[config.mk]
export PLATFORM = ihp-sg13g2
export DESIGN_NAME = hms_time_keeper
export DESIGN_NICKNAME = d
export VERILOG_FILES = /design/src/rtl/hms_time_keeper.sv
export SDC_FILE = /design/constraint.sdc
export NUM_CORES = 1
export LEC_CHECK = 0
export ABC_AREA = 1
export BUFFER_PORTS_ARGS = -buffer_cell sg13g2_buf_2
export CAP_MARGIN = 10
export CORE_AREA = 18 18 131 134
export CTS_CLUSTER_DIAMETER = 60
export DETAILED_ROUTE_END_ITERATION = 8
export DIE_AREA = 0 0 149 152
export PLACE_DENSITY = 0.78
export SETUP_SLACK_MARGIN = 0.4
export SYNTH_ARGS = -nofsm -noshare
export SYNTH_HDL_FRONTEND = slang
export SYNTH_SLANG_ARGS = --single-unit
[constraint.sdc]
create_clock -name clk -period 1.36 [get_ports clk]
set_clock_uncertainty 0.2 [all_clocks]
set_input_delay 0.068 -clock clk [delete_from_list [all_inputs] [get_ports clk]]
set_output_delay 0.068 -clock clk [all_outputs]
set_load 0.01 [all_outputs]
[src/rtl/hms_time_keeper.sv]
`default_nettype none
// ============================================================================
// Module      : hms_time_keeper
// Description : 24-hour HH:MM:SS timekeeper with six BCD digits, a one-second
//               prescaler, and a push-button set mode (hours, then minutes)
//               with a blinking blank mask for the field being edited.
// Ports       : clk        - system clock
//               rst        - synchronous active-high reset
//               en         - run enable (freezes timekeeping in RUN when 0)
//               btn_mode   - debounced level, rising edge cycles mode
//               btn_inc    - debounced level, rising edge increments field
//               time_bcd   - {hr_t,hr_u,min_t,min_u,sec_t,sec_u}, BCD
//               blank_mask - 1 = digit blanked, bit5 = hr_t
//               mode       - 0 RUN, 1 SET_HR, 2 SET_MIN
//               sec_tick   - one-cycle pulse with each seconds advance
// Revision    : 1.0 - initial release
// ============================================================================
module hms_time_keeper #(
    parameter int TICK_COUNT = 100000000,
    parameter int PW         = 27
) (
    input  logic        clk,
    input  logic        rst,
    input  logic        en,
    input  logic        btn_mode,
    input  logic        btn_inc,
    output logic [23:0] time_bcd,
    output logic [5:0]  blank_mask,
    output logic [1:0]  mode,
    output logic        sec_tick
);

    typedef enum logic [1:0] {
        ST_RUN     = 2'd0,
        ST_SET_HR  = 2'd1,
        ST_SET_MIN = 2'd2
    } state_t;

    localparam logic [PW-1:0] c_presc_last = PW'(TICK_COUNT - 1);
    localparam logic [PW-1:0] c_presc_half = PW'(TICK_COUNT / 2 - 1);

    // Registered state
    state_t        r_state;
    logic [PW-1:0] r_presc;
    logic          r_blink;
    logic [3:0]    r_hr_t, r_hr_u, r_min_t, r_min_u, r_sec_t, r_sec_u;
    logic          r_mode_q, r_inc_q;
    logic [5:0]    r_blank;
    logic          r_tick;

    // Next-state values
    state_t        w_state;
    logic [PW-1:0] w_presc;
    logic          w_blink;
    logic [3:0]    w_hr_t, w_hr_u, w_min_t, w_min_u, w_sec_t, w_sec_u;
    logic [5:0]    w_blank;
    logic          w_tick;

    logic          w_mode_edge, w_inc_edge, w_wrap, w_half;
    logic [PW-1:0] w_presc_inc;
    logic [8:0]    w_sec_nx;   // {carry, tens, units}
    logic [8:0]    w_min_nx;   // {carry, tens, units}
    logic [7:0]    w_hr_nx;    // {tens, units}

    // Two-digit BCD increment modulo 60; MSB is the carry out of 59 -> 00.
    function automatic logic [8:0] inc_mod60(input logic [3:0] t, input logic [3:0] u);
        if (u == 4'd9) begin
            if (t == 4'd5) begin
                return {1'b1, 4'd0, 4'd0};
            end
            return {1'b0, t + 4'd1, 4'd0};
        end
        return {1'b0, t, u + 4'd1};
    endfunction

    // Two-digit BCD increment modulo 24.
    function automatic logic [7:0] inc_mod24(input logic [3:0] t, input logic [3:0] u);
        if (t == 4'd2 && u == 4'd3) begin
            return 8'h00;
        end
        if (u == 4'd9) begin
            return {t + 4'd1, 4'd0};
        end
        return {t, u + 4'd1};
    endfunction

    assign w_mode_edge = btn_mode & ~r_mode_q;
    assign w_inc_edge  = btn_inc & ~r_inc_q;
    assign w_wrap      = (r_presc == c_presc_last);
    assign w_half      = (r_presc == c_presc_half);
    assign w_presc_inc = w_wrap ? '0 : r_presc + PW'(1);
    assign w_sec_nx    = inc_mod60(r_sec_t, r_sec_u);
    assign w_min_nx    = inc_mod60(r_min_t, r_min_u);
    assign w_hr_nx     = inc_mod24(r_hr_t, r_hr_u);

    always_comb begin
        w_state = r_state;
        w_presc = r_presc;
        w_blink = r_blink;
        w_hr_t  = r_hr_t;
        w_hr_u  = r_hr_u;
        w_min_t = r_min_t;
        w_min_u = r_min_u;
        w_sec_t = r_sec_t;
        w_sec_u = r_sec_u;
        w_tick  = 1'b0;
        w_blank = 6'b000000;

        case (r_state)
            ST_RUN: begin
                w_blink = 1'b0;
                if (en) begin
                    w_presc = w_presc_inc;
                    if (w_wrap) begin
                        w_tick             = 1'b1;
                        {w_sec_t, w_sec_u} = w_sec_nx[7:0];
                        if (w_sec_nx[8]) begin
                            {w_min_t, w_min_u} = w_min_nx[7:0];
                            if (w_min_nx[8]) begin
                                {w_hr_t, w_hr_u} = w_hr_nx;
                            end
                        end
                    end
                end
                if (w_mode_edge) begin
                    w_state = ST_SET_HR;
                    w_presc = '0;
                    w_blink = 1'b0;
                end
            end
            ST_SET_HR: begin
                // Prescaler free-runs in set states purely to pace the blink.
                w_presc = w_presc_inc;
                if (w_half || w_wrap) begin
                    w_blink = ~r_blink;
                end
                if (w_mode_edge) begin
                    w_state = ST_SET_MIN;
                end else if (w_inc_edge) begin
                    {w_hr_t, w_hr_u} = w_hr_nx;
                end
            end
            ST_SET_MIN: begin
                w_presc = w_presc_inc;
                if (w_half || w_wrap) begin
                    w_blink = ~r_blink;
                end
                if (w_mode_edge) begin
                    // Restart the second cleanly so the first tick is a full period away.
                    w_state = ST_RUN;
                    w_sec_t = 4'd0;
                    w_sec_u = 4'd0;
                    w_presc = '0;
                    w_blink = 1'b0;
                end else if (w_inc_edge) begin
                    // Minutes wrap without carrying into hours.
                    {w_min_t, w_min_u} = w_min_nx[7:0];
                end
            end
            default: begin
                w_state = ST_RUN;
                w_presc = '0;
                w_blink = 1'b0;
            end
        endcase

        // Mask follows the values being registered this edge so it stays
        // aligned with the mode output.
        if (w_blink) begin
            if (w_state == ST_SET_HR) begin
                w_blank = 6'b110000;
            end else if (w_state == ST_SET_MIN) begin
                w_blank = 6'b001100;
            end
        end
    end

    always_ff @(posedge clk) begin
        if (rst) begin
            r_state  <= ST_RUN;
            r_presc  <= '0;
            r_blink  <= 1'b0;
            r_hr_t   <= 4'd0;
            r_hr_u   <= 4'd0;
            r_min_t  <= 4'd0;
            r_min_u  <= 4'd0;
            r_sec_t  <= 4'd0;
            r_sec_u  <= 4'd0;
            r_mode_q <= 1'b0;
            r_inc_q  <= 1'b0;
            r_blank  <= 6'b000000;
            r_tick   <= 1'b0;
        end else begin
            r_state  <= w_state;
            r_presc  <= w_presc;
            r_blink  <= w_blink;
            r_hr_t   <= w_hr_t;
            r_hr_u   <= w_hr_u;
            r_min_t  <= w_min_t;
            r_min_u  <= w_min_u;
            r_sec_t  <= w_sec_t;
            r_sec_u  <= w_sec_u;
            r_mode_q <= btn_mode;
            r_inc_q  <= btn_inc;
            r_blank  <= w_blank;
            r_tick   <= w_tick;
        end
    end

    assign time_bcd   = {r_hr_t, r_hr_u, r_min_t, r_min_u, r_sec_t, r_sec_u};
    assign blank_mask = r_blank;
    assign mode       = r_state;
    assign sec_tick   = r_tick;

endmodule
`default_nettype wire
==> reports/results.ini, run 1 <==
[sta]
relSlewSlack_pct = 90.7
rsz0062_at_grt = yes
setup_tns_ns = -17.46
holdWs_ns = -0.0348
drv_slew = 0
drv_fanout = 1
layout_setup_ws_ns = -0.561
fmax_mhz = 521
worst_slew_pin_slew_ns = 0.234
setup_violations = 49
layout_min_cycle_time_ns = 1.92
min_period_over_period_pct = 141
hold_viol = 8

[floorplanning]
start_util_pct = 46.7
die_x_um = 149
die-height_um = 152
die_area_sq_mm = 0.0226
taps = 0
ios = 38
core_area_sq_mm = 0.0127
rows = 30

[clock_network]
clockBufferDepth = 2
path_clk_slew_ns = 0.04
cts_tree = built
numCtsBuffers = 17
numClockSinks = 59
cts_root_buf = buf_4
clock_latency_ns = 0.34
cts.htree.levels = 4

[yosys]
ys_warn_count = 1
ys_types = 32
ys_seq_elements = 59
avgSynthCellArea_sq_um = 14.0
seq_area_frac_synth_pct = 48.6
synthCells = 424
synth_area_sq_mm = 0.00595

[setup_path]
crit_type = reg2reg
worst_setup_path_start_kind = flop
cp-end-kind = flop
crit_arrival_ns = 1.91
cp_max_fo = 4
required_ns = 1.35

[cells_and_area]
drive_gt1_share_pct = 37.3
area_growth_pct = 67.5
antenna_cells = 0
fin_area_sq_mm = 0.00997
nNetsFinal = 742

[power]
p_leak_nw = 274
power.total_w = 0.00421
vdd_drop_max_mv = 6.14
power_density_mw_per_mm2 = 422

[grt]
metal2_usage_pct = 26.9
grt.total_usage_pct = 9.66
overflow = 0
busiest_layer = Metal2
grt_pass1_wl_um = 24800
antenna_found_initial = 0
use_metal3_pct = 11.9
gr-usage-metal4_pct = 1.64
grt_pass1_vias = 3882
grt_max_degree = 17

[placed_design]
place.gp.congestion = 0.484
pre_cts_slack_ns = -0.262
io_buffers = 35
postPlaceCellArea_sq_mm = 0.00751
hpwlAfterDp_um = 9480

[outcome]
violations = hold timing, fanout limit, setup timing
outcome = finished with violations

[run]
drv_cap = 0

[detailed_routing]
antenna_left = 0
routed_wl_um = 19900
vias_per_cell = 6.08
drtIter0Drc = 488
drc = 0
routed-via-count = 4546
dr.pass1.iters = 5
post_drt_wl_per_cell_um = 26.6

[hold_path]
hp-class = in2reg

-- final timing paths --
check                    from          to  slack, ns  cells past startpoint
setup / recovery  r_presc[18]  r_min_t[1]      -0.56                     10
hold reg to reg     r_hr_u[1]   r_hr_u[1]       0.12                      2
setup reg to reg  r_presc[18]  r_min_t[1]      -0.56                     10
hold / removal             en  r_presc[9]      -0.03                      5
-- layout make-up --
class                      instances  area, sq um
tie                               61          443
timing repair buffer             246         2640
inverter                          58          367
clock buffer                      25          450
multi-input combinational        294         3100
clock inverter                     5         27.2
sequential                        59         2950
fill                             453         2770
-- flip-flops by register name, indices dropped and copies added (netlist names), 2 cells and up --
name        flops
blank_mask      2
mode            2
r_hr_t          4
r_hr_u          4
r_min_t         4
r_min_u         4
r_presc        27
r_sec_t         4
r_sec_u         4
-- power by group --
group	switching [W]	internal [W]
combinational	0.000166	0.000110
clock	0.000592	0.000963
sequential	0.00000975	0.00237
-- metrics by stage --
stage	util, %	instances
global route	78.3	748
CTS	72.3	710
floorplan	-	483
finish	78.3	748
global placement	59.0	620
detailed placement	59.0	620
-- cells in the mapped netlist (all sizes together) --
cell type | number | area (sq um)
xnor2 | 6 | 87.1
tielo | 1 | 7.26
xor2 | 2 | 29.0
o21ai | 14 | 127
a22oi | 1 | 10.8
nor4 | 5 | 54.4
dfrbpq | 59 | 2890
nor2 | 63 | 468
nand2 | 60 | 454
a21o | 2 | 25.4
nand3b | 4 | 50.8
tiehi | 1 | 7.26
inv | 58 | 325
nor3 | 43 | 419
nor2b | 13 | 125
and2 | 4 | 36.3
nand3 | 23 | 209
a221oi | 1 | 14.5
buf | 11 | 88.9
nand2b | 6 | 54.4
nand4 | 9 | 98.0
and3 | 3 | 38.1
a21oi | 35 | 334
-- placed cells by master (no fill, tap or decap), types with 5 or more instances in the layout --
cell,netlist,routed
a21oi_1,32,19
a21oi_2,3,16
buf_1,9,147
buf_2,1,58
buf_4,1,5
buf_8,0,55
dfrbpq_1,59,26
dfrbpq_2,0,33
dlygate4sd3_1,0,5
inv_1,55,47
inv_2,2,10
inv_4,1,6
nand2_1,55,34
nand2_2,5,26
nand2b_1,6,6
nand3_1,23,23
nand4_1,9,9
nor2_1,60,30
nor2_2,3,33
nor2b_1,11,6
nor2b_2,2,7
nor3_1,39,18
nor3_2,4,25
o21ai_1,14,14
tiehi,1,59
xnor2_1,6,6
-- routing by layer --
metal | vias up | wire length, um
Metal4 | 3 | 3410
Metal1 | 2008 | -
Metal5 | - | 34
Metal2 | 2087 | 9910
Metal3 | 448 | 6510
-- worst max-delay path, stage by stage, from the launching register on --
cell and delay [ns]:
dfrbpq_1 0.20, nand2_2 0.07, nor3_2 0.14, nand3_1 0.17, nor3_2 0.20, nand4_1 0.17, nand2b_1 0.15, buf_1 0.12
buf_2 0.10, nand3_1 0.10, a21oi_1 0.15
-- timing repair --
action,in CTS,in global routing
gates cloned,0,0
endpoints found under the hold margin,45,34
setup endpoints to repair,75,84
pin swaps,40,42
hold buffers,3,3
setup buffers,57,36
resized for setup,138,93
-- cells by family after synthesis --
group                     synth area share [%]
buffers and inverters                     6.95
xor gates and xnor gates                  1.95
DFF                                       48.6
and+or+nand+nor                           33.7
other                                    0.244
AOI/OAI and AO/OA                         8.59
Note: power is estimated with default switching activity, not from simulation.
==> run 2, diff against run 1 <==
Settings changed: PLACE_DENSITY 0.78 to 0.76.
Clock period 1.36 ns to 2.3 ns, I/O delays scaled along.
==> run 2 against run 1 <==
  * The run ends with fanout limit unresolved
  * Core utilization down 21 points
  * Count of clock-buffer cells in the layout down 8
  * Maximum frequency increased by 9.5%
  * Critical path depth grew 1
  * Worst setup slack better by 1.1 ns
  * Register-to-register slack better by 1.1 ns
  * Die area unchanged
  * Via count is 33% lower
  * Global-route usage fell by 3.0 points
==> reports/results.ini, run 2 (same netlist as run 1, synthesis figures left out) <==
[setup_path]
rrSetupSlack_ns = 0.55
crit_arrival_ns = 1.76
rr_endpoint = r_hr_t[3]
crit_path_cell_trace = nand2_2 > nor2b_2 > nand3_1 > buf_1 > nor3_1 > nand3_1 > nand2_1 > nand3_1 > nor2b_1 > nor2_1 > nor2_1
required_ns = 2.31
cp_slowest_stage_delay_ns = 0.21
cp-end-kind = flop
r2r-start = r_presc[20]
crit_slowest_cell = dfrbpq_1
crit_top_cell = nand3_1
worst-path-buf-inv = 1
crit_type = reg2reg
reg2regPathDepth = 11
critPathTopFamily = simple AND/OR/NAND/NOR gates
cp_max_fo = 5
startpoint = r_presc[20]
worst_setup_path_start_kind = flop

[hold_path]
hold_path.startpoint = r_presc[22]
hold_path_end = r_presc[22]
whs_path_depth = 2
hp-class = reg2reg

[grt]
grt_pass1_vias = 2906
grt_pass1_wl_um = 17200
grt_max_degree = 17
overflow = 0
grt.total_usage_pct = 6.65
antenna_found_initial = 0

[sta]
relSlewSlack_pct = 88.5
min_period_over_period_pct = 76.3
fmax_mhz = 570
rsz0062_at_grt = yes
drv_fanout = 1
layout_min_cycle_time_ns = 1.75
hold_viol = 0
setup_violations = 0
worst_slew_pin_slew_ns = 0.288
holdWs_ns = 0.0933
drv_slew = 0
setup_tns_ns = 0

[cells_and_area]
fin_area_sq_mm = 0.00727
nNetsFinal = 552
largest_register = r_presc
final_util_pct = 57.1
antenna_cells = 0
drive_gt1_share_pct = 13.8
area_growth_pct = 22.1
largest_reg_flops = 27
mostFrequentLayoutCells = inv_1 (60), nor2_1 (60), dfrbpq_1 (59), tiehi (59), nand2_1 (55)
stdcell_count = 550

[floorplanning]
core_area_sq_mm = 0.0127
rows = 30
die_area_sq_mm = 0.0226
start_util_pct = 46.7
die_x_um = 149
die-height_um = 152
taps = 0
ios = 38

[power]
power_density_mw_per_mm2 = 319
p_leak_nw = 372
vdd_drop_max_mv = 3.27

[clock_network]
cts_root_buf = buf_4
numClockSinks = 59
cts_tree = built
cts.htree.levels = 4
clock_latency_ns = 0.33
clockBufferDepth = 2
path_clk_slew_ns = 0.03
numCtsBuffers = 17

[detailed_routing]
routed-via-count = 3047
dr.pass1.iters = 4
drtIter0Drc = 117
vias_per_cell = 5.54
post_drt_wl_per_cell_um = 19.2
drc = 0
antenna_left = 0
routed_wl_um = 10500

[outcome]
violations = fanout limit
outcome = finished with violations

[placed_design]
dp.cells = 516
hpwlAfterDp_um = 8220
io_buffers = 35
postPlaceCellArea_sq_mm = 0.00668
place.gp.congestion = 0.474

[run]
drv_cap = 0

[run 2: metrics by stage]
stage	setup slack, ns	power [W]
finish	0.546	0.00232
global placement	0.603	0.00149
global route	0.389	0.00240
CTS	0.524	0.00234
detailed placement	0.530	0.00150
floorplan	0.854	0.00147
[run 2: power breakdown]
group | internal (W) | switching (W)
clock | 0.000530 | 0.000301
sequential | 0.00140 | 0.00000487
combinational | 0.0000267 | 0.0000592
total | 0.00196 | 0.000365
[run 2: metal layers]
layer | vias up | GRT usage [%] | wire length [um] | part of all wire [%]
Metal5 | - | 0 | 23 | 0.22
Metal4 | 2 | 0 | 348 | 3.3
Metal3 | 81 | 10.2 | 4530 | 43
Metal2 | 1348 | 17.0 | 5640 | 54
Metal1 | 1616 | - | - | -
[run 2: how the worst max path moves through the flow]
| stage | end | slack (ns) | cells after the start |
|---|---|---|---|
| finish | r_hr_t[3] | 0.55 | 11 |
| global route | r_hr_t[2] | 0.39 | 11 |
| global placement | r_min_t[2] | 0.60 | 11 |
| CTS | r_min_t[2] | 0.52 | 11 |
| floorplan | r_sec_t[3] | 0.85 | 10 |
| detailed placement | r_min_t[2] | 0.53 | 11 |
[run 2: cell type report]
class                           instances  area [sq um]
Clock inverter                          5          27.2
Multi-Input combinational cell        294          2640
Timing Repair Buffer                   56           550
Clock buffer                           17           392
Inverter                               58           325
Fill cell                             705          5470
Tie cell                               61           443
Sequential cell                        59          2890
[run 2: worst min-delay path: stages (launching register included)]
cell and delay [ns]:
dfrbpq_1 0.18, a21oi_1 0.04, nor3_1 0.04
[run 2: timing repair]
item                                   CTS  global route
hold buffers                             7             0
endpoints found under the hold margin   23             0
setup endpoints to repair                0             7
setup buffers                            0             5
gates resized for setup                  0             2
